The PDK used here is ASAP7 with modified .lib files: the timing, capacitance and power values were changed, while the .lef, .gds and wire RC files are unchanged. All results below are for the modified .lib, and differ from what the original PDK gives.

`src/rtl/cmd_issuer.sv`:
```
// cmd_issuer: pops one command at a time from cmd_queue and dispatches it over a
// valid/ready handshake to an idle SIMD core chosen round-robin. Tracks per-core
// busy state until each core pulses done, and reports overall activity.
// Optional build macro: CMD_ISSUER_PERF_EN adds o_issued_cnt / o_stall_cnt counters.
module cmd_issuer #(
    parameter int unsigned NUM_CORES = 4,
    parameter int unsigned CMD_WIDTH = 248
) (
    input  logic                 i_clk,
    input  logic                 i_rst,
    output logic                 o_q_read,
    input  logic                 i_q_empty,
    input  logic [CMD_WIDTH-1:0] i_q_data,
    output logic [NUM_CORES-1:0] o_core_valid,
    input  logic [NUM_CORES-1:0] i_core_ready,
    output logic [CMD_WIDTH-1:0] o_core_cmd,
    input  logic [NUM_CORES-1:0] i_core_done,
    output logic [NUM_CORES-1:0] o_core_busy,
    output logic                 o_busy
`ifdef CMD_ISSUER_PERF_EN
    ,
    output logic [31:0]          o_issued_cnt,
    output logic [31:0]          o_stall_cnt
`endif
);

    localparam int unsigned PtrW = (NUM_CORES > 1) ? $clog2(NUM_CORES) : 1;

    typedef enum logic [1:0] {StIdle, StFetch, StArb, StIssue} state_e;

    state_e               state;
    logic [PtrW-1:0]      rr_ptr;
    logic [PtrW-1:0]      sel;
    logic [PtrW-1:0]      pick;
    logic                 pick_found;
    logic [PtrW:0]        cand;
    logic [NUM_CORES-1:0] sel_onehot;
    logic                 accept;

    // Round-robin search: first free core at or after rr_ptr, wrapping modulo NUM_CORES.
    always_comb begin
        pick_found = 1'b0;
        pick       = '0;
        cand       = '0;
        for (int unsigned k = 0; k < NUM_CORES; k++) begin
            cand = {1'b0, rr_ptr} + (PtrW + 1)'(k);
            if (cand >= (PtrW + 1)'(NUM_CORES)) begin
                cand = cand - (PtrW + 1)'(NUM_CORES);
            end
            if (!pick_found && !o_core_busy[cand[PtrW-1:0]]) begin
                pick_found = 1'b1;
                pick       = cand[PtrW-1:0];
            end
        end
    end

    // Handshake decode; valid is a pure state decode, the pop strobe is additionally
    // gated by empty so the queue is never read while it has nothing to give.
    always_comb begin
        sel_onehot      = '0;
        sel_onehot[sel] = 1'b1;
        accept          = (state == StIssue) && i_core_ready[sel];
        o_core_valid    = (state == StIssue) ? sel_onehot : '0;
        o_q_read        = (state == StIdle) && !i_q_empty;
    end

    // Dispatch FSM with command register, busy tracking and activity flag.
    always_ff @(posedge i_clk) begin
        if (i_rst) begin
            state       <= StIdle;
            sel         <= '0;
            rr_ptr      <= '0;
            o_core_cmd  <= '0;
            o_core_busy <= '0;
            o_busy      <= 1'b0;
        end else begin
            o_busy      <= (state != StIdle) || (|o_core_busy);
            // A busy core is never selected, so done and the set never collide.
            o_core_busy <= (o_core_busy & ~i_core_done) | (accept ? sel_onehot : '0);
            unique case (state)
                StIdle: begin
                    if (!i_q_empty) begin
                        state <= StFetch;
                    end
                end
                StFetch: begin
                    o_core_cmd <= i_q_data;
                    state      <= StArb;
                end
                StArb: begin
                    if (pick_found) begin
                        sel   <= pick;
                        state <= StIssue;
                    end
                end
                StIssue: begin
                    if (accept) begin
                        rr_ptr <= (sel == PtrW'(NUM_CORES - 1)) ? '0 : sel + PtrW'(1);
                        state  <= StIdle;
                    end
                end
                default: state <= StIdle;
            endcase
        end
    end

`ifdef CMD_ISSUER_PERF_EN
    // Counters: accepted handshakes, and cycles lost to no free core or ready low.
    always_ff @(posedge i_clk) begin
        if (i_rst) begin
            o_issued_cnt <= '0;
            o_stall_cnt  <= '0;
        end else begin
            if (accept) begin
                o_issued_cnt <= o_issued_cnt + 32'd1;
            end
            if (((state == StArb) && !pick_found) || ((state == StIssue) && !accept)) begin
                o_stall_cnt <= o_stall_cnt + 32'd1;
            end
        end
    end
`endif

endmodule

```
`config.mk`:
```
export PLATFORM = asap7
export DESIGN_NAME = cmd_issuer
export DESIGN_NICKNAME = d
export VERILOG_FILES = /design/src/rtl/cmd_issuer.sv
export SDC_FILE = /design/constraint.sdc
export NUM_CORES = 1
export LEC_CHECK = 0
export ABC_AREA = 0
export BC_NLDM_LIB_FILES = /design/modified/asap7sc7p5t_AO_RVT_FF_nldm_211120.lib /design/modified/asap7sc7p5t_INVBUF_RVT_FF_nldm_220122.lib /design/modified/asap7sc7p5t_OA_RVT_FF_nldm_211120.lib /design/modified/asap7sc7p5t_SIMPLE_RVT_FF_nldm_211120.lib /design/modified/asap7sc7p5t_SEQ_RVT_FF_nldm_220123.lib
export BUFFER_PORTS_ARGS = -buffer_cell BUFx2_ASAP7_75t_R
export CELL_PAD_IN_SITES_DETAIL_PLACEMENT = 0
export CELL_PAD_IN_SITES_GLOBAL_PLACEMENT = 1
export CORE_MARGIN = 1.5
export CORE_UTILIZATION = 40
export CORNER = BC
export DETAILED_ROUTE_END_ITERATION = 12
export GPL_TIMING_DRIVEN = 0
export PLACE_DENSITY = 0.88
export SLEW_MARGIN = 20
export SYNTH_ARGS = -nofsm -noshare
export SYNTH_HDL_FRONTEND = slang
export SYNTH_SLANG_ARGS = --single-unit
export TNS_END_PERCENT = 100
```
`constraint.sdc`:
```
# times in ps, capacitances in fF
create_clock -name i_clk -period 390 [get_ports i_clk]
set_input_delay 58.5 -clock i_clk [delete_from_list [all_inputs] [get_ports i_clk]]
set_output_delay 58.5 -clock i_clk [all_outputs]
set_load 0.5 [all_outputs]
```
`asap7_excerpts/config.mk`:
```
# Excerpt of asap7/config.mk
# A value set with ?= is a default, which the design's own settings replace.
export DONT_USE_CELLS          = *x1p*_ASAP7* *xp*_ASAP7*
export DONT_USE_CELLS          += SDF* ICG*
export MIN_ROUTING_LAYER       ?= M2
export MIN_CLK_ROUTING_LAYER   ?= M4
export MAX_ROUTING_LAYER       ?= M7
```
`asap7_excerpts/tech.lef`:
```
# Excerpt of asap7/lef/asap7_tech_1x_201209.lef
LAYER M2
  TYPE ROUTING ;
  DIRECTION HORIZONTAL ;
  WIDTH 0.018 ;
  PITCH 0.045 0.036 ;
END M2
LAYER M3
  TYPE ROUTING ;
  DIRECTION VERTICAL ;
  PITCH 0.036 ;
  WIDTH 0.018 ;
END M3
LAYER M4
  TYPE ROUTING ;
  DIRECTION HORIZONTAL ;
  PITCH 0.048 ;
  WIDTH 0.024 ;
END M4
LAYER M5
  TYPE ROUTING ;
  DIRECTION VERTICAL ;
  PITCH 0.048 ;
  WIDTH 0.024 ;
END M5
LAYER M6
  TYPE ROUTING ;
  DIRECTION HORIZONTAL ;
  PITCH 0.064 ;
  WIDTH 0.032 ;
END M6
LAYER M7
  TYPE ROUTING ;
  DIRECTION VERTICAL ;
  PITCH 0.064 ;
  WIDTH 0.032 ;
  TYPE ROUTING ;
  DIRECTION VERTICAL ;
END M7
# Excerpt of asap7/lef/asap7sc7p5t_28_R_1x_220121a.lef
SITE asap7sc7p5t
  CLASS CORE ;
  SIZE 0.054 BY 0.270 ;
END asap7sc7p5t
```
`asap7_excerpts/setRC.tcl`:
```
# Excerpt of asap7/setRC.tcl
# Resistance in kohm and capacitance in fF, per um of wire. Final timing uses extracted values instead.
set_layer_rc -layer M2 -resistance 4.62311E-02 -capacitance 1.84542E-01
set_layer_rc -layer M3 -resistance 3.63251E-02 -capacitance 1.53955E-01
set_layer_rc -layer M4 -resistance 2.03083E-02 -capacitance 1.89434E-01
set_layer_rc -layer M5 -resistance 1.93005E-02 -capacitance 1.71593E-01
set_layer_rc -layer M6 -resistance 1.18619E-02 -capacitance 1.76146E-01
set_layer_rc -layer M7 -resistance 1.25311E-02 -capacitance 1.47030E-01
set_wire_rc -signal -resistance 3.23151E-02 -capacitance 1.73323E-01
set_wire_rc -clock -resistance 5.13971E-02 -capacitance 1.44549E-01
```
`asap7_excerpts/modified/cells.lib`:
```
/* Modified .lib (not the original ASAP7 values) */
/* An excerpt, not the whole library; the values are the modified ones that the flow read. It holds,
   for a selection of cell families, the type with the most instances after synthesis of run 1. Some
   cells of the worst setup path after synthesis of run 1 are included. Some of that path's arcs
   have their delay table, with only the index points near the path's slews and loads. The other
   tables are samples, cut to their first index points. Units and nominal conditions, the same in
   each file, are given once. Everything else is left out. */
/* /design/modified/asap7sc7p5t_AO_RVT_FF_nldm_211120.lib (modified) */
library (asap7sc7p5t_AO_RVT_FF_nldm_211120) {
  delay_model : table_lookup;
  capacitive_load_unit (1,ff);
  leakage_power_unit : "1pW";
  time_unit : "1ps";
  voltage_unit : "1V";
  nom_voltage : 0.77;
  lu_table_template (delay_template_7x7_x1) {
    variable_1 : input_net_transition;
    variable_2 : total_output_net_capacitance;
  }
  power_lut_template (power_template_7x7_x1) {
    variable_1 : input_transition_time;
    variable_2 : total_output_net_capacitance;
  }
  cell (AO21x1_ASAP7_75t_R) {
    area : 0.08748;
    leakage_power () {
      value : 86.1159;
    }
    pin (Y) {
      direction : output;
      function : "(A1 * A2) + (B)";
      max_capacitance : 46.08;
      timing () {
        related_pin : "A1";
        timing_sense : positive_unate;
        timing_type : combinational;
        cell_rise (delay_template_7x7_x1) {
          index_1 ("5, 10");
          index_2 ("0.72, 1.44, 2.88");
          values ( \
            "12.0594, 14.2841, 18.2689", \
            "12.9181, 15.1464, 19.1259" \
          );
        }
      }
      internal_power () {
        related_pin : "B";
        when : "(!A1 * !A2)";
        rise_power (power_template_7x7_x1) {
          index_1 ("5, 10, 20");
          index_2 ("0.72, 1.44");
          values ( \
            "0.118335, 0.123902", \
            "0.112653, 0.117234", \
            "0.109326, 0.113478" \
          );
        }
      }
    }
    pin (A1) {
      direction : input;
      capacitance : 0.663409;
      rise_capacitance : 0.663409;
      fall_capacitance : 0.654409;
    }
    pin (A2) {
      direction : input;
      capacitance : 0.678565;
      rise_capacitance : 0.678565;
      fall_capacitance : 0.678381;
    }
    pin (B) {
      direction : input;
      capacitance : 0.678875;
      rise_capacitance : 0.670695;
      fall_capacitance : 0.678875;
    }
  }
}
/* /design/modified/asap7sc7p5t_INVBUF_RVT_FF_nldm_220122.lib (modified) */
library (asap7sc7p5t_INVBUF_RVT_FF_nldm_211120) {
  lu_table_template (delay_template_7x7_x1) {
    variable_1 : input_net_transition;
    variable_2 : total_output_net_capacitance;
  }
  cell (BUFx2_ASAP7_75t_R) {
    area : 0.0729;
    leakage_power () {
      value : 121.77;
    }
    pin (Y) {
      direction : output;
      function : "A";
      max_capacitance : 92.16;
    }
    pin (A) {
      direction : input;
      capacitance : 0.600124;
      rise_capacitance : 0.600124;
      fall_capacitance : 0.599774;
    }
  }
  cell (BUFx3_ASAP7_75t_R) {
    area : 0.08748;
    pin (Y) {
      direction : output;
      function : "A";
      max_capacitance : 92.16;
      timing () {
        related_pin : "A";
        timing_sense : positive_unate;
        timing_type : combinational;
        cell_rise (delay_template_7x7_x1) {
          index_1 ("10, 20, 40");
          index_2 ("2.88, 5.76, 11.52");
          values ( \
            "20.2453, 24.2002, 31.471", \
            "23.9682, 27.9403, 35.1521", \
            "28.946, 32.9629, 40.3012" \
          );
        }
      }
    }
    pin (A) {
      direction : input;
      capacitance : 0.721254;
      rise_capacitance : 0.721101;
      fall_capacitance : 0.721254;
    }
  }
  cell (INVx1_ASAP7_75t_R) {
    area : 0.04374;
    leakage_power () {
      value : 34.247;
    }
    pin (Y) {
      direction : output;
      function : "!A";
      max_capacitance : 46.08;
    }
    pin (A) {
      direction : input;
      capacitance : 0.581159;
      rise_capacitance : 0.581126;
      fall_capacitance : 0.581159;
    }
  }
  cell (INVx4_ASAP7_75t_R) {
    area : 0.08748;
    pin (Y) {
      direction : output;
      function : "!A";
      max_capacitance : 184.32;
      timing () {
        related_pin : "A";
        timing_sense : negative_unate;
        timing_type : combinational;
        cell_fall (delay_template_7x7_x1) {
          index_1 ("20, 40, 80");
          index_2 ("2.88, 5.76, 11.52, 23.04");
          values ( \
            "6.70229, 9.34772, 13.4231, 19.9538", \
            "8.38615, 11.9599, 17.3986, 25.5809", \
            "10.3754, 15.0916, 22.2894, 33.3291" \
          );
        }
      }
    }
    pin (A) {
      direction : input;
      capacitance : 2.20431;
      rise_capacitance : 2.20431;
      fall_capacitance : 2.20117;
    }
  }
}
/* /design/modified/asap7sc7p5t_OA_RVT_FF_nldm_211120.lib (modified) */
library (asap7sc7p5t_OA_RVT_FF_nldm_211120) {
  lu_table_template (delay_template_7x7_x1) {
    variable_1 : input_net_transition;
    variable_2 : total_output_net_capacitance;
  }
  power_lut_template (power_template_7x7_x1) {
    variable_1 : input_transition_time;
    variable_2 : total_output_net_capacitance;
  }
  cell (OA211x2_ASAP7_75t_R) {
    area : 0.11664;
    leakage_power () {
      value : 163.706;
    }
    pin (Y) {
      direction : output;
      function : "(A1 * B * C) + (A2 * B * C)";
      max_capacitance : 92.16;
      timing () {
        related_pin : "A2";
        timing_sense : positive_unate;
        timing_type : combinational;
        cell_rise (delay_template_7x7_x1) {
          index_1 ("10, 20, 40");
          index_2 ("1.44, 2.88, 5.76");
          values ( \
            "30.3705, 34.6903, 41.9066", \
            "34.6474, 38.9379, 46.1035", \
            "40.939, 45.3377, 52.636" \
          );
        }
      }
      internal_power () {
        related_pin : "C";
        when : "(!A1 * A2 * B)";
        rise_power (power_template_7x7_x1) {
          index_1 ("5, 10");
          index_2 ("1.44, 2.88, 5.76");
          values ( \
            "0.290245, 0.297833, 0.309511", \
            "0.287554, 0.294884, 0.306664" \
          );
        }
      }
    }
    pin (A1) {
      direction : input;
      capacitance : 0.524931;
      rise_capacitance : 0.52054;
      fall_capacitance : 0.524931;
    }
    pin (A2) {
      direction : input;
      capacitance : 0.553306;
      rise_capacitance : 0.552965;
      fall_capacitance : 0.553306;
    }
    pin (B) {
      direction : input;
      capacitance : 0.423906;
      rise_capacitance : 0.423906;
      fall_capacitance : 0.417382;
    }
    pin (C) {
      direction : input;
      capacitance : 0.433843;
      rise_capacitance : 0.433843;
      fall_capacitance : 0.425968;
    }
  }
}
/* /design/modified/asap7sc7p5t_SIMPLE_RVT_FF_nldm_211120.lib (modified) */
library (asap7sc7p5t_SIMPLE_RVT_FF_nldm_250407) {
  lu_table_template (delay_template_7x7) {
    variable_1 : input_net_transition;
    variable_2 : total_output_net_capacitance;
  }
  cell (AND2x2_ASAP7_75t_R) {
    area : 0.08748;
    cell_leakage_power : 102.356;
    leakage_power () {
      value : 102.356;
    }
    pin (Y) {
      direction : output;
      function : "(A * B)";
      max_capacitance : 92.16;
      timing () {
        related_pin : "A";
        timing_sense : positive_unate;
        timing_type : combinational;
        cell_rise (delay_template_7x7) {
          index_1 ("5, 10, 20");
          index_2 ("1.44, 2.88");
          values ( \
            "15.9792, 18.7153", \
            "17.0457, 19.7792", \
            "18.9492, 21.6972" \
          );
        }
      }
    }
    pin (A) {
      direction : input;
      capacitance : 0.463732;
      rise_capacitance : 0.463732;
      fall_capacitance : 0.454474;
    }
    pin (B) {
      direction : input;
      capacitance : 0.473149;
      rise_capacitance : 0.472434;
      fall_capacitance : 0.473149;
    }
  }
  cell (NAND2x1_ASAP7_75t_R) {
    area : 0.08748;
    cell_leakage_power : 147.506;
    leakage_power () {
      value : 147.506;
    }
    pin (Y) {
      direction : output;
      function : "(!A) + (!B)";
      max_capacitance : 46.08;
    }
    pin (A) {
      direction : input;
      capacitance : 0.809235;
      rise_capacitance : 0.809235;
      fall_capacitance : 0.783983;
    }
    pin (B) {
      direction : input;
      capacitance : 0.810412;
      rise_capacitance : 0.809205;
      fall_capacitance : 0.810412;
    }
  }
  cell (NAND2x2_ASAP7_75t_R) {
    area : 0.1458;
    pin (Y) {
      direction : output;
      function : "(!A) + (!B)";
      max_capacitance : 92.16;
      timing () {
        related_pin : "B";
        timing_sense : negative_unate;
        timing_type : combinational;
        cell_rise (delay_template_7x7) {
          index_1 ("10, 20, 40");
          index_2 ("1.44, 2.88, 5.76");
          values ( \
            "8.7945, 11.1465, 15.5972", \
            "11.289, 14.3909, 19.334", \
            "14.9525, 18.9843, 25.4726" \
          );
        }
      }
    }
    pin (A) {
      direction : input;
      capacitance : 1.57432;
      rise_capacitance : 1.57432;
      fall_capacitance : 1.52714;
    }
    pin (B) {
      direction : input;
      capacitance : 1.66632;
      rise_capacitance : 1.66346;
      fall_capacitance : 1.66632;
    }
  }
  cell (NOR2x1_ASAP7_75t_R) {
    area : 0.08748;
    cell_leakage_power : 62.3871;
    leakage_power () {
      value : 62.3871;
    }
    pin (Y) {
      direction : output;
      function : "(!A * !B)";
      max_capacitance : 46.08;
      timing () {
        related_pin : "A";
        timing_sense : negative_unate;
        timing_type : combinational;
        cell_rise (delay_template_7x7) {
          index_1 ("5, 10");
          index_2 ("0.72, 1.44");
          values ( \
            "5.56019, 7.10824", \
            "6.55892, 8.15638" \
          );
        }
      }
    }
    pin (A) {
      direction : input;
      capacitance : 1.14391;
      rise_capacitance : 1.10539;
      fall_capacitance : 1.14391;
    }
    pin (B) {
      direction : input;
      capacitance : 1.1594;
      rise_capacitance : 1.1594;
      fall_capacitance : 1.15734;
    }
  }
  cell (OR4x1_ASAP7_75t_R) {
    area : 0.10206;
    cell_leakage_power : 77.8507;
    leakage_power () {
      value : 77.8507;
    }
    pin (Y) {
      direction : output;
      function : "(A) + (B) + (C) + (D)";
      max_capacitance : 46.08;
      timing () {
        related_pin : "A";
        timing_sense : positive_unate;
        timing_type : combinational;
        cell_rise (delay_template_7x7) {
          index_1 ("5, 10, 20");
          index_2 ("0.72, 1.44, 2.88");
          values ( \
            "10.2705, 12.3911, 16.368", \
            "11.738, 13.8611, 17.8497", \
            "13.7608, 15.9263, 19.9489" \
          );
        }
      }
    }
    pin (A) {
      direction : input;
      capacitance : 0.512405;
      rise_capacitance : 0.512405;
      fall_capacitance : 0.511196;
    }
    pin (B) {
      direction : input;
      capacitance : 0.478643;
      rise_capacitance : 0.469672;
      fall_capacitance : 0.478643;
    }
    pin (C) {
      direction : input;
      capacitance : 0.477621;
      rise_capacitance : 0.467739;
      fall_capacitance : 0.477621;
    }
    pin (D) {
      direction : input;
      capacitance : 0.491746;
      rise_capacitance : 0.481003;
      fall_capacitance : 0.491746;
    }
  }
  cell (XOR2x2_ASAP7_75t_R) {
    area : 0.16038;
    cell_leakage_power : 179.801;
    leakage_power () {
      value : 179.801;
    }
    pin (Y) {
      direction : output;
      function : "(A * !B) + (!A * B)";
      max_capacitance : 92.16;
      timing () {
        related_pin : "A";
        timing_sense : non_unate;
        timing_type : combinational;
        cell_rise (delay_template_7x7) {
          index_1 ("5, 10");
          index_2 ("1.44, 2.88, 5.76");
          values ( \
            "19.2461, 21.4001, 25.0668", \
            "20.4687, 22.6261, 26.2921" \
          );
        }
      }
    }
    pin (A) {
      direction : input;
      capacitance : 0.985868;
      rise_capacitance : 0.909532;
      fall_capacitance : 0.985868;
    }
    pin (B) {
      direction : input;
      capacitance : 1.07092;
      rise_capacitance : 1.07092;
      fall_capacitance : 1.06445;
    }
  }
}
/* /design/modified/asap7sc7p5t_SEQ_RVT_FF_nldm_220123.lib (modified) */
library (asap7sc7p5t_SEQ_RVT_FF_nldm_220123) {
  lu_table_template (delay_template_7x7) {
    variable_1 : input_net_transition;
    variable_2 : total_output_net_capacitance;
  }
  power_lut_template (passive_power_template_7x1) {
    variable_1 : input_transition_time;
  }
  cell (DFFHQNx1_ASAP7_75t_R) {
    area : 0.2916;
    leakage_power () {
      value : 292.354;
    }
    pin (QN) {
      direction : output;
      function : "IQN";
      max_capacitance : 46.08;
      timing () {
        related_pin : "CLK";
        timing_sense : non_unate;
        timing_type : rising_edge;
        cell_rise (delay_template_7x7) {
          index_1 ("5, 10");
          index_2 ("5.76, 11.52");
          values ( \
            "66.1114, 86.538", \
            "68.1079, 88.5513" \
          );
        }
      }
    }
    pin (CLK) {
      direction : input;
      capacitance : 0.490689;
      rise_capacitance : 0.486402;
      fall_capacitance : 0.490689;
      internal_power () {
        when : "(!D * !QN)";
        fall_power (passive_power_template_7x1) {
          index_1 ("5, 10");
          values ( \
            "0.948919, 0.94126" \
          );
        }
      }
    }
    pin (D) {
      direction : input;
      capacitance : 0.584069;
      rise_capacitance : 0.584069;
      fall_capacitance : 0.582101;
    }
    ff (IQN,IQNN) {
      clocked_on : "CLK";
      next_state : "!D";
    }
  }
}
```
# results with the modified .lib
=== Yosys cells after proc, flatten, opt, wreduce, memory -nomap -nowiden ===
Cells that the tools add are included.
W data, S select, Z words.

* Reductions and logical operators: 19
* Magnitude comparators: 10
* $add $sub $neg: 8
* Equal/unequal tests: 7
* Bitwise gates (word level): 3
* Mux-type cells: 31

{| class="wikitable"
|+ Operators with widths
! kind !! number
|-
| $mux W2 || 12
|-
| $lt A2 B3 Y1 const B || 5
|-
| $bmux W1 S2 || 5
|-
| $mux W1 || 10
|-
| $ge A3 B3 Y1 const B || 3
|-
| $mux W4 || 2
|-
| $pmux W2 S4 || 1
|-
| $sub A2 B1 Y2 const B || 4
|-
| $add A2 B2 Y3 const B || 2
|-
| $eq A2 B2 Y1 const B || 3
|-
| $logic_and A1 B1 Y1 || 6
|-
| $logic_not A1 Y1 || 6
|-
| $ne A2 B2 Y1 const B || 3
|-
| $and A4 B4 Y4 || 1
|-
| $not A4 Y4 || 1
|-
| $or A4 B4 Y4 || 1
|-
| $reduce_and A2 Y1 || 2
|-
| $reduce_or A4 Y1 || 1
|-
| $add A2 B1 Y3 const B || 1
|-
| $ge A2 B3 Y1 const B || 1
|-
| $reduce_and A3 Y1 || 1
|-
| $add A2 B1 Y2 const B || 1
|-
| $demux W1 S2 || 1
|-
| $eq A2 B1 Y1 const B || 1
|-
| other kinds (4) || 4
|}

* Output and inout port bits: 258
* Flip-flop bits (word level): 259
* Logic and storage cells: 84
* Bits of input ports: 259

=== Depth between registers and ports, before layout ===
Gate-level depths: netlist of run 1.

* Depth after elaboration: 16
* Depth in mapped cells: 6
* Depth with buffers taken out: 4

=== Worst setup path after synthesis of run 1 ===
OpenSTA, ideal clock, no wires.

* Path kind: flip-flop to flip-flop
* Start point: reg state[0]
* End point: reg o_core_cmd[138]
* Required time: 370.9 ps
* Clock period less this slack: 205.8 ps
* Arrival: 186.7 ps
* Path slack: 184.2 ps
* Cell stages (with the launch flop): 6
* Buffers on the path: 2
* Library setup time: 19.1 ps
* Cell sequence: DFFHQNx1 INVx4 NAND2x2 BUFx3 BUFx4f OA211x2

* Cells in the longest elaborated chain, start to end: 1

{| class="wikitable"
|+ RTL lines
! item !! RTL line !! source
|-
| start: declaration || 31 || <nowiki>state_e state;</nowiki>
|-
| start signal: assignment || 70 || <nowiki>state <= StIdle;</nowiki>
|-
| start signal: assignment || 83 || <nowiki>state <= StFetch;</nowiki>
|-
| start signal: assignment || 88 || <nowiki>state <= StArb;</nowiki>
|-
| $eq A2 B1 Y1 || 80 || <nowiki>unique case (state)</nowiki>
|-
| end signal: assignment || 87 || <nowiki>o_core_cmd <= i_q_data;</nowiki>
|-
| end: declaration || 16 || <nowiki>output logic [CMD_WIDTH-1:0] o_core_cmd,</nowiki>
|}

No other way between the ends.
A chain may end at the register's enable or synchronous reset.

=== Worst setup path after layout of run 1 ===
* Start point: reg state[1]
* End point: out o_core_valid[3]

* Cells in the longest elaborated chain, start to end: 2

{| class="wikitable"
|+ RTL lines
! item !! RTL line !! source
|-
| $eq A2 B2 Y1 || 63 || <nowiki>o_core_valid = (state == StIssue) ? sel_onehot : '0;</nowiki>
|-
| $mux W4 || 63 ||
|-
| end: declaration || 14 || <nowiki>output logic [NUM_CORES-1:0] o_core_valid,</nowiki>
|}

No other way between the ends.

=== Use of the excerpt's cells after synthesis of run 1 ===
{| class="wikitable"
|+ Instances and area
! cell type !! number !! area of all instances (um^2)
|-
| INVx1 || 264 || 11.547
|-
| DFFHQNx1 || 259 || 75.524
|-
| OA211x2 || 253 || 29.510
|-
| AO21x1 || 253 || 22.132
|-
| BUFx2 || 43 || 3.135
|-
| BUFx3 || 21 || 1.837
|-
| AND2x2 || 9 || 0.787
|-
| NOR2x1 || 5 || 0.437
|-
| NAND2x1 || 3 || 0.262
|-
| OR4x1 || 2 || 0.204
|-
| XOR2x2 || 1 || 0.160
|-
| NAND2x2 || 1 || 0.146
|-
| INVx4 || 1 || 0.087
|-
| types not in the excerpt (13) || 70 || 9.433
|-
| all cells || 1185 || 155.204
|}

=== Cell delays on the worst setup path before layout of run 1 ===
OpenSTA, ideal clock, no wires.

* Path kind: flip-flop to flip-flop
* Launch clock arrival: 0.0 ps

{| class="wikitable"
|+ Arc by arc
! cell type !! arc !! edges !! input slew (ps) !! output load (fF) !! cell delay (ps)
|-
| DFFHQNx1 || CLK->QN || rise->rise || 0.0 || 6.03 || 65.1
|-
| INVx4 || A->Y || rise->fall || 55.7 || 8.63 || 16.2
|-
| NAND2x2 || B->Y || fall->rise || 20.9 || 4.69 || 17.8
|-
| BUFx3 || A->Y || rise->rise || 26.9 || 6.69 || 30.9
|-
| BUFx4f || A->Y || rise->rise || 23.1 || 5.53 || 26.3
|-
| OA211x2 || A2->Y || rise->rise || 16.2 || 0.58 || 30.5
|}

* Arrival: 186.7 ps
* Required time: 370.9 ps
* Path slack: 184.2 ps

# results with the modified .lib
==> key figures, run 1 <==
Route
  • DRT Pass-1 Iters: 4
  • Drt drc: 0
  • M3 wire len: 2.505 mm
  • Total detailed-routing wirelength: 5.425 mm
  • Final ANT Viol Nets: 0
  • Drt via density: 6.655
  • M2 WL: 1.757 mm
  • M4 routed WL: 727 µm
  • Wirelength per Cell: 2.249 µm
  • DR iter-0 viols: 344
  • Vias: 16050

Setup path
  • Crit path max fanout: 10
  • Crit. End Element: output port
  • CP arrival: 279 ps
  • CP cell instances: BUFx6f, NOR2x1, AND2x2, NAND2x1, INVx1, BUFx2
  • Critical Path Start Type: register
  • CP peak stage delay: 60 ps
  • Critical path class: register to output port
  • Slowest CP cell: DFFHQNx1
  • Crit path required time: 332 ps

Placement
  • Placer Congestion: 0.5947
  • HPWL Detailed: 3.822 mm
  • DP Area: 197.0 µm²
  • Port bufs: 516

CTS
  • CTS tree: built
  • Setup Buffers After CTS: 0
  • Root buf cell: BUFx4
  • Clk sink count: 259
  • Worst-Skew Late Latency: 106 ps
  • Clk slew on worst S/H paths: 19 ps
  • H-tree depth: 1
  • Worst-case clock buffer depth: 3
  • TritonCTS Buffers: 29

Timing
  • Final hold vios: 0
  • Peak Freq: 2961 MHz
  • Slew Limit Fails: 0
  • Final Setup Violations: 0
  • Fin crit period: 337.7 ps
  • Worst slew pin tran: 62.20 ps
  • Setup TNS: 0 ps
  • Period utilization: 0.8659
  • RSZ-0062 raised after global routing: no
  • Clock skew: 5.851 ps
  • Max-slew headroom: 0.8056

Synthesis
  • Sequential area share after synthesis: 0.4866
  • Distinct cells, synth: 26
  • Synth Cell Area: 155.2 µm²
  • YS warnings: 1
  • Syn Area/Cell: 0.1310 µm²
  • Syn Nets: 1444
  • Synth Register Bits: 259
  • Post-Synthesis Cells: 1185

Die
  • Core area: 382.1 µm²
  • Chip Height: 22.70 µm
  • # rows: 72
  • IO Pins: 517
  • Area of the die: 515.2 µm²
  • Initial Util: 0.4062
  • Die W: 22.70 µm

Power
  • P per Cell Area: 13230 nW/µm²
  • VDD IR max: 3.492 mV
  • Leak Pwr: 0.2324 µW

Worst hold path
  • Worst Hold Class: primary input to register

Global routing
  • Pin count of the biggest net entering global routing: 14
  • Global route overflow: 0
  • GRT Util Overall: 0.1159
  • Number of global-route vias before repair: 14390
  • First-pass GRT wire length: 7.674 mm

Cells and area
  • Post-Layout Inst Area: 242.2 µm²
  • Post-layout util: 0.6340
  • Share of cells above drive strength 1: 0.6411
  • Area Overhead vs Synth: 56.08%
  • Ant diodes: 0
  • Final nets: 2507
  • Highest-count cells in the layout ignoring fill and taps: BUFx2, INVx1, DFFHQNx1, AO21x1, OA211x2
  • Most common cell after layout, fill and taps aside: BUFx2

Job
  • Max-cap viol count: 0

Run status
  • Outcome: finished clean
-- through the flow --
step | instances | total power (µW) | hold slack (ps) | setup slack (ps)
after CTS | 2277 | 3169 | -21.22 | 52.48
final | 2412 | 3204 | 7.476 | 52.30
after floorplan | 1185 | 2104 | 51.31 | 184.2
after global routing | 2412 | 3281 | 1.464 | 36.24
after detailed placement | 1845 | 2335 | 70.55 | 139.7
after global placement | 1845 | 2330 | 70.15 | 141.9
-- cell usage after synthesis --
cell type  instances  area share
AND2x2             9      0.0051
AND3x1             6      0.0034
AND4x1             1     0.00066
AO21x1           253        0.14
AO221x1            4      0.0038
AO32x1             4      0.0030
AOI221x1           1      0.0013
AOI22x1            1     0.00094
BUFx12f            2      0.0034
BUFx2             43       0.020
BUFx3             21       0.012
BUFx4f            10      0.0075
BUFx6f            36       0.034
DFFHQNx1         259        0.49
INVx1            264       0.074
INVx2              1     0.00038
INVx4              1     0.00056
NAND2x1            3      0.0017
NAND2x2            1     0.00094
NOR2x1             5      0.0028
OA211x2          253        0.19
OA21x2             2      0.0013
OAI21x1            1     0.00075
OR3x1              1     0.00056
OR4x1              2      0.0013
XOR2x2             1      0.0010
-- timing repair --
action,4_1_cts,5_1_grt
hold buffers,381,135
hold endpoints to repair,255,68
gates resized for setup,0,0
-- flip-flops by register name (all words and copies together), names as in the netlist --
register,flops
o_core_busy,4
state,2
o_core_cmd,248
rr_ptr,2
sel,2
o_busy,1
-- cell families (layout without fill, tap and decap cells) --
family                 after synthesis  after routing  synth area share
AO/OA/AOI/OAI                      519            519            0.3438
XOR/XNOR                             1              1          0.001033
buffers and inverters              378           1461            0.1521
flip-flops                         259            259            0.4866
AND/OR/NAND/NOR                     28             28           0.01644
-- report_power, final --
part           total [µW]  switching, µW  internal, µW
sequential           1550           28.5          1520
clock                 795            349           446
combinational         860            353           507
-- path summary, 6_finish.rpt --
path | start | to | slack, ps | cells after the start
worst max register to register | state[0]$_SDFFE_PP0P_ | o_core_cmd[36]$_SDFFE_PP0P_ | 153 | 5
worst min register to register | rr_ptr[1]$_SDFFE_PP0P_ | sel[0]$_SDFFE_PP0P_ | 73 | 3
worst max-delay path | state[1]$_SDFFE_PP0P_ | o_core_valid[3] | 52 | 6
worst min-delay path | i_core_ready[3] | state[0]$_SDFFE_PP0P_ | 7 | 4
-- area by class of cell --
cell class	instances	area [µm²]
fillers	1737	139.9
flip-flops and latches	259	75.52
repair buffers	1032	75.23
multi-input cells	548	56.07
plain buffers	112	11.91
inverters	266	11.69
clock buffers	41	7.130
well taps	144	4.199
clock inverters	10	0.4811
-- worst max-delay path: cells and delay by family, from the launching register on --
kind	cells	cell delay [ps]
buffers and inverters	3	57
DFF	1	60
and+or+nand+nor	3	53
-- layer usage --
metal	up-vias	GRT usage	part of all wire
M5	2	0.05027	0.080
M2	8126	0.2337	0.32
M3	1394	0.2301	0.46
M1	6125	-	-
M6	2	0	0
M7	-	0	0
M4	402	0.05566	0.13
No activity file was read; power rests on OpenSTA's default activity.
==> inputs of run 2 (changes only) <==
CAP_MARGIN = 20   (was default)
CORE_MARGIN = default   (was 1.5)
clock period = 400 ps   (was 390 ps; I/O delays follow)
# results with the modified .lib
==> run 2 against run 1 <==
  * Sequential power is 3% lower
  * Non-clock buffer count is 4 lower
  * Clock power is 12% lower
  * Power is 5.0% lower
  * Combinational power is 3.1% lower
  * Clock-buffer cell count is 6 lower
  * Cell count is 0.25% lower
  * Final area is 0.55% lower
  * Sequential cell count stayed put
  * Largest power group unchanged
==> key figures, run 2 (synthesis results as in run 1) <==
Power
  • Net Switching: 701.5 µW
  • P per Cell Area: 12630 nW/µm²
  • Sw frac: 0.2305
  • Internal power: 2341 µW
  • Combinational Power Share: 0.274
  • VDD IR max: 4.514 mV
  • Total power: 3043 µW
  • Seq pwr share: 0.496
  • Leak Pwr: 0.2307 µW
  • Part of the power in the clock network: 0.230

Cells and area
  • Biggest register: o_core_cmd
  • Share of cells above drive strength 1: 0.6379
  • Most common cell after layout, fill and taps aside: BUFx2
  • Highest-count cells in the layout ignoring fill and taps: BUFx2, INVx1, DFFHQNx1, AO21x1, OA211x2
  • Fillers: 1773
  • Flip-flop count of the largest register after layout: 248
  • Area Overhead vs Synth: 55.23%
  • Final nets: 2503
  • Fin cells: 2406
  • Biggest regs: o_core_cmd (248), o_core_busy (4)
  • Ant diodes: 0

Route
  • Drt via density: 6.583
  • M4 routed WL: 649 µm
  • Wirelength per Cell: 2.125 µm
  • Drt drc: 0
  • Total detailed-routing wirelength: 5.113 mm
  • DR iter-0 viols: 306
  • Vias: 15840
  • DRT Pass-1 Iters: 4
  • M3 wire len: 2.407 mm
  • M2 WL: 1.697 mm
  • Final ANT Viol Nets: 0

CTS
  • CTS tree: built
  • H-tree depth: 1
  • Clk slew on worst S/H paths: 18 ps
  • Worst-Skew Late Latency: 106 ps
  • Setup Buffers After CTS: 0
  • Root buf cell: BUFx4
  • Worst-case clock buffer depth: 3
  • TritonCTS Buffers: 29
  • Clk sink count: 259
  • Cts repair resizes: 0
  • Hold Buf Count CTS: 381

Setup path
  • Reg2Reg Depth: 5
  • R2r startpoint: state[0]$_SDFFE_PP0P_
  • Crit path required time: 340 ps
  • Crit. End Element: output port
  • Flop2flop setup slack: 162 ps
  • Critical Path Start Type: register
  • R2R Path End: o_core_cmd[28]$_SDFFE_PP0P_
  • CP arrival: 280 ps
  • Critical path class: register to output port
  • Crit path max fanout: 10

Global routing
  • Pin count of the biggest net entering global routing: 14
  • GRT Util Overall: 0.1222
  • Global route overflow: 0
  • First-pass GRT wire length: 7.536 mm
  • Number of global-route vias before repair: 14210

Worst hold path
  • Hold path endpoint: o_core_cmd[48]$_SDFFE_PP0P_
  • Hold-critical path depth: 3
  • Worst Hold Class: primary input to register
  • Start point of the worst hold path: i_q_data[48]

Job
  • Max-cap viol count: 0

Die
  • Chip Height: 21.70 µm
  • IO Pins: 517
  • Core area: 382.1 µm²
  • Area of the die: 470.8 µm²
  • Initial Util: 0.4062
  • # rows: 72
  • Die W: 21.70 µm

Timing
  • Period utilization: 0.8501
  • Final Setup Violations: 0
  • Worst slew pin tran: 64.01 ps
  • RSZ-0062 raised after global routing: no
  • Clock skew: 8.240 ps
  • Setup TNS: 0 ps
  • Hold_ws: 6.158 ps
  • Fin crit period: 340.0 ps
  • Setup ws final: 59.96 ps
  • Final hold vios: 0
  • Max-slew headroom: 0.8000
  • Peak Freq: 2941 MHz
  • Slew Limit Fails: 0

Placement
  • Place WS: 151.2 ps
  • HPWL Detailed: 3.566 mm
  • Placer Congestion: 0.5836
  • Placed insts: 1845
  • Port bufs: 516

Run status
  • Outcome: finished clean
[run 2: cell types whose count changed in the layout (fill, tap and decap cells not counted), sizes merged]
cell | before | now
INV | 276 | 280
BUF | 1185 | 1175
[run 2: per-layer routing]
layer | GRT usage | vias to the layer above | part of all wire
M1 | - | 6115 | -
M2 | 0.2531 | 8021 | 0.33
M3 | 0.2378 | 1301 | 0.47
M4 | 0.05671 | 399 | 0.13
M5 | 0.05290 | 2 | 0.070
M6 | 0 | 0 | 0
M7 | 0 | - | 0
[run 2: area by class of cell]
class / count / area, µm² / area share
Tap cell: 144 / 4.199 / 0.01743
Buffer: 112 / 11.91 / 0.04944
Multi-Input combinational cell: 548 / 56.07 / 0.2328
Clock inverter: 14 / 0.6124 / 0.002542
Sequential cell: 259 / 75.52 / 0.3135
Inverter: 266 / 11.69 / 0.04854
Timing Repair Buffer: 1028 / 74.94 / 0.3111
Clock buffer: 35 / 5.963 / 0.02475
[run 2: worst max path at each step]
stage	from	end	slack, ps	cells past startpoint
final	state[1]$_SDFFE_PP0P_	o_core_valid[3]	60	6
after global routing	state[1]$_SDFFE_PP0P_	o_core_valid[3]	46	6
after CTS	state[1]$_SDFFE_PP0P_	o_core_valid[3]	57	6
after detailed placement	i_rst	o_core_cmd[51]$_SDFFE_PP0P_	151	5
after global placement	i_rst	o_core_cmd[52]$_SDFFE_PP0P_	150	5
after floorplan	state[0]$_SDFFE_PP0P_	o_core_cmd[138]$_SDFFE_PP0P_	194	5
[run 2: power groups by stage]
stage               clock network, µW  logic [µW]  registers (µW)
finish                            700         833            1510
global route                      733         868            1510
CTS                               703         798            1510
detailed placement                  0         718            1560
global placement                    0         714            1560
floorplan                           0         498            1550
[run 2: critical path: stages (launching register included)]
cell and delay [ps]:
DFFHQNx1 60, BUFx6f 32, NOR2x1 15, AND2x2 27
NAND2x1 11, INVx1 7, BUFx2 19
[run 2: through the flow]
step                  util  instance area, µm²
CTS                 0.6055               231.4
floorplan                -               155.2
global placement    0.5156               197.0
global route        0.6305               240.9
finish              0.6305               240.9
detailed placement  0.5156               197.0
==> inputs of run 3 (changes only) <==
clock period = 435 ps   (was 400 ps; I/O delays follow)
# results with the modified .lib
==> run 3 against run 2 <==
  * Sequential power shrank 8%
  * First-iteration DRC count is 6.9% lower
  * Combinational power down 10%
  * Worst hold slack got worse by 0.14 ps
  * Routed wire length fell by 0.68%
  * Clock power is 8.0% lower
  * Critical path depth is the same
  * Largest cell class unchanged
  * Critical endpoint unchanged
  * Setup slack improved by 31 ps
  * Final area fell by 3.1%
  * Largest power group unchanged
==> key figures, run 3 (synthesis results as in run 1) <==
Die
  • Chip Height: 21.70 µm
  • Die W: 21.70 µm
  • Initial Util: 0.4062
  • Area of the die: 470.8 µm²
  • Core area: 382.1 µm²
  • IO Pins: 517
  • # rows: 72

Setup path
  • R2r startpoint: state[0]$_SDFFE_PP0P_
  • CP Depth: 6
  • CP Buf/Inv Count: 3
  • Reg2Reg Depth: 5
  • Critical path origin: state[1]$_SDFFE_PP0P_
  • CP delay by family, top: flip-flops
  • Crit. End Element: output port
  • Worst setup path endpoint: o_core_valid[3]
  • Critical path class: register to output port
  • CP arrival: 279 ps
  • Crit path required time: 370 ps
  • Slowest CP cell: DFFHQNx1
  • Critical Path Start Type: register
  • R2R Path End: o_core_cmd[16]$_SDFFE_PP0P_
  • Flop2flop setup slack: 198 ps
  • Crit path max fanout: 10
  • CP cell instances: BUFx6f, NOR2x1, AND2x2, NAND2x1, INVx1, BUFx2
  • CP peak stage delay: 60 ps

Worst hold path
  • Hold-critical path depth: 3
  • Worst Hold Class: primary input to register

Global routing
  • M2 Use GR: 0.2514
  • GR Util M4: 0.05410
  • Global route overflow: 0
  • Grt peak-use layer: M2
  • First-pass GRT wire length: 7.367 mm
  • Pin count of the biggest net entering global routing: 14
  • GRT Util Overall: 0.1193
  • Number of global-route vias before repair: 13800
  • Grt M3 use: 0.2325

Timing
  • Slew Limit Fails: 0
  • Peak Freq: 2903 MHz
  • Final hold vios: 0
  • Fin crit period: 344.5 ps
  • Clock skew: 7.612 ps
  • Max-slew headroom: 0.8013
  • Final Setup Violations: 0
  • Worst slew pin tran: 63.58 ps
  • Hold_ws: 6.014 ps
  • RSZ-0062 raised after global routing: no
  • Period utilization: 0.7920
  • Setup TNS: 0 ps

Placement
  • Placed insts: 1845
  • Placer Congestion: 0.5836
  • Port bufs: 516
  • HPWL Detailed: 3.566 mm

Route
  • Total detailed-routing wirelength: 5.078 mm
  • DR iter-0 viols: 285
  • DRT Pass-1 Iters: 4
  • Vias: 15480
  • Drt via density: 6.722
  • Drt drc: 0
  • Final ANT Viol Nets: 0
  • Wirelength per Cell: 2.206 µm

Cells and area
  • Fillers: 1772
  • Fin cells: 2302
  • Biggest regs: o_core_cmd (248), o_core_busy (4)
  • Final nets: 2399
  • Flip-flop count of the largest register after layout: 248
  • Share of cells above drive strength 1: 0.6205
  • Area Overhead vs Synth: 50.34%
  • Biggest register: o_core_cmd
  • Ant diodes: 0
  • Most common cell after layout, fill and taps aside: BUFx2
  • Highest-count cells in the layout ignoring fill and taps: BUFx2, INVx1, DFFHQNx1, AO21x1, OA211x2

CTS
  • Worst-case clock buffer depth: 3
  • Clk slew on worst S/H paths: 18 ps
  • H-tree depth: 1
  • Root buf cell: BUFx4
  • Cts repair resizes: 0
  • Worst-Skew Late Latency: 106 ps
  • Clk sink count: 259
  • TritonCTS Buffers: 29
  • CTS tree: built

Run status
  • Outcome: finished clean

Power
  • Total power: 2779 µW
  • P per Cell Area: 11910 nW/µm²
  • Leak Pwr: 0.2243 µW
  • VDD IR max: 3.547 mV

Job
  • Max-cap viol count: 0
-- run 3: metal layers --
metal	up-vias	part of all wire	routed length (µm)
M6	4	0	0
M7	-	0.00079	4
M1	5907	-	-
M2	7880	0.34	1708
M4	402	0.13	638
M3	1278	0.47	2372
M5	4	0.070	354
-- run 3: what timing repair did --
| item | CTS | global route |
|---|---|---|
| setup buffers | 0 | 0 |
| hold endpoints to repair | 255 | 97 |
| hold buffers | 311 | 97 |
-- run 3: tightest hold or removal path, stage by stage --
cell     delay (ps)
BUFx2            14
BUFx2            17
OA211x2          32
-- run 3: report_power, final --
group          total (µW)  leakage, µW  internal (µW)  switching, µW
clock network         644      0.00748            336            308
logic                 747        0.135            440            307
registers            1390       0.0817           1360           24.8
-- run 3: stage by stage --
step	utilization	area (µm²)	worst slack [ps]
6_report	0.6107	233.3	90.49
5_1_grt	0.6107	233.3	75.90
4_1_cts	0.5921	226.3	87.23
3_5_place_dp	0.5156	197.0	181.0
3_3_place_gp	0.5156	197.0	180.0
2_1_floorplan	-	155.2	229.2
-- run 3: worst min-delay path by stage --
stage,from,to
after CTS,i_q_data[189],o_core_cmd[189]$_SDFFE_PP0P_
final,i_q_data[241],o_core_cmd[241]$_SDFFE_PP0P_
after global routing,i_q_data[241],o_core_cmd[241]$_SDFFE_PP0P_
after global placement,o_core_busy[3]$_SDFF_PP0_,o_busy$_SDFF_PP0_
after detailed placement,o_core_busy[3]$_SDFF_PP0_,o_busy$_SDFF_PP0_
after floorplan,i_rst,o_busy$_SDFF_PP0_
-- run 3: final cells by class --
type,count,area (µm²),area share
Tap cell,144,4.199,0.01800
Inverter,266,11.69,0.05011
Sequential cell,259,75.52,0.3237
Buffer,112,11.91,0.05105
Timing Repair Buffer,924,67.36,0.2887
Multi-Input combinational cell,548,56.07,0.2403
Clock inverter,14,0.6124,0.002624
Clock buffer,35,5.963,0.02556
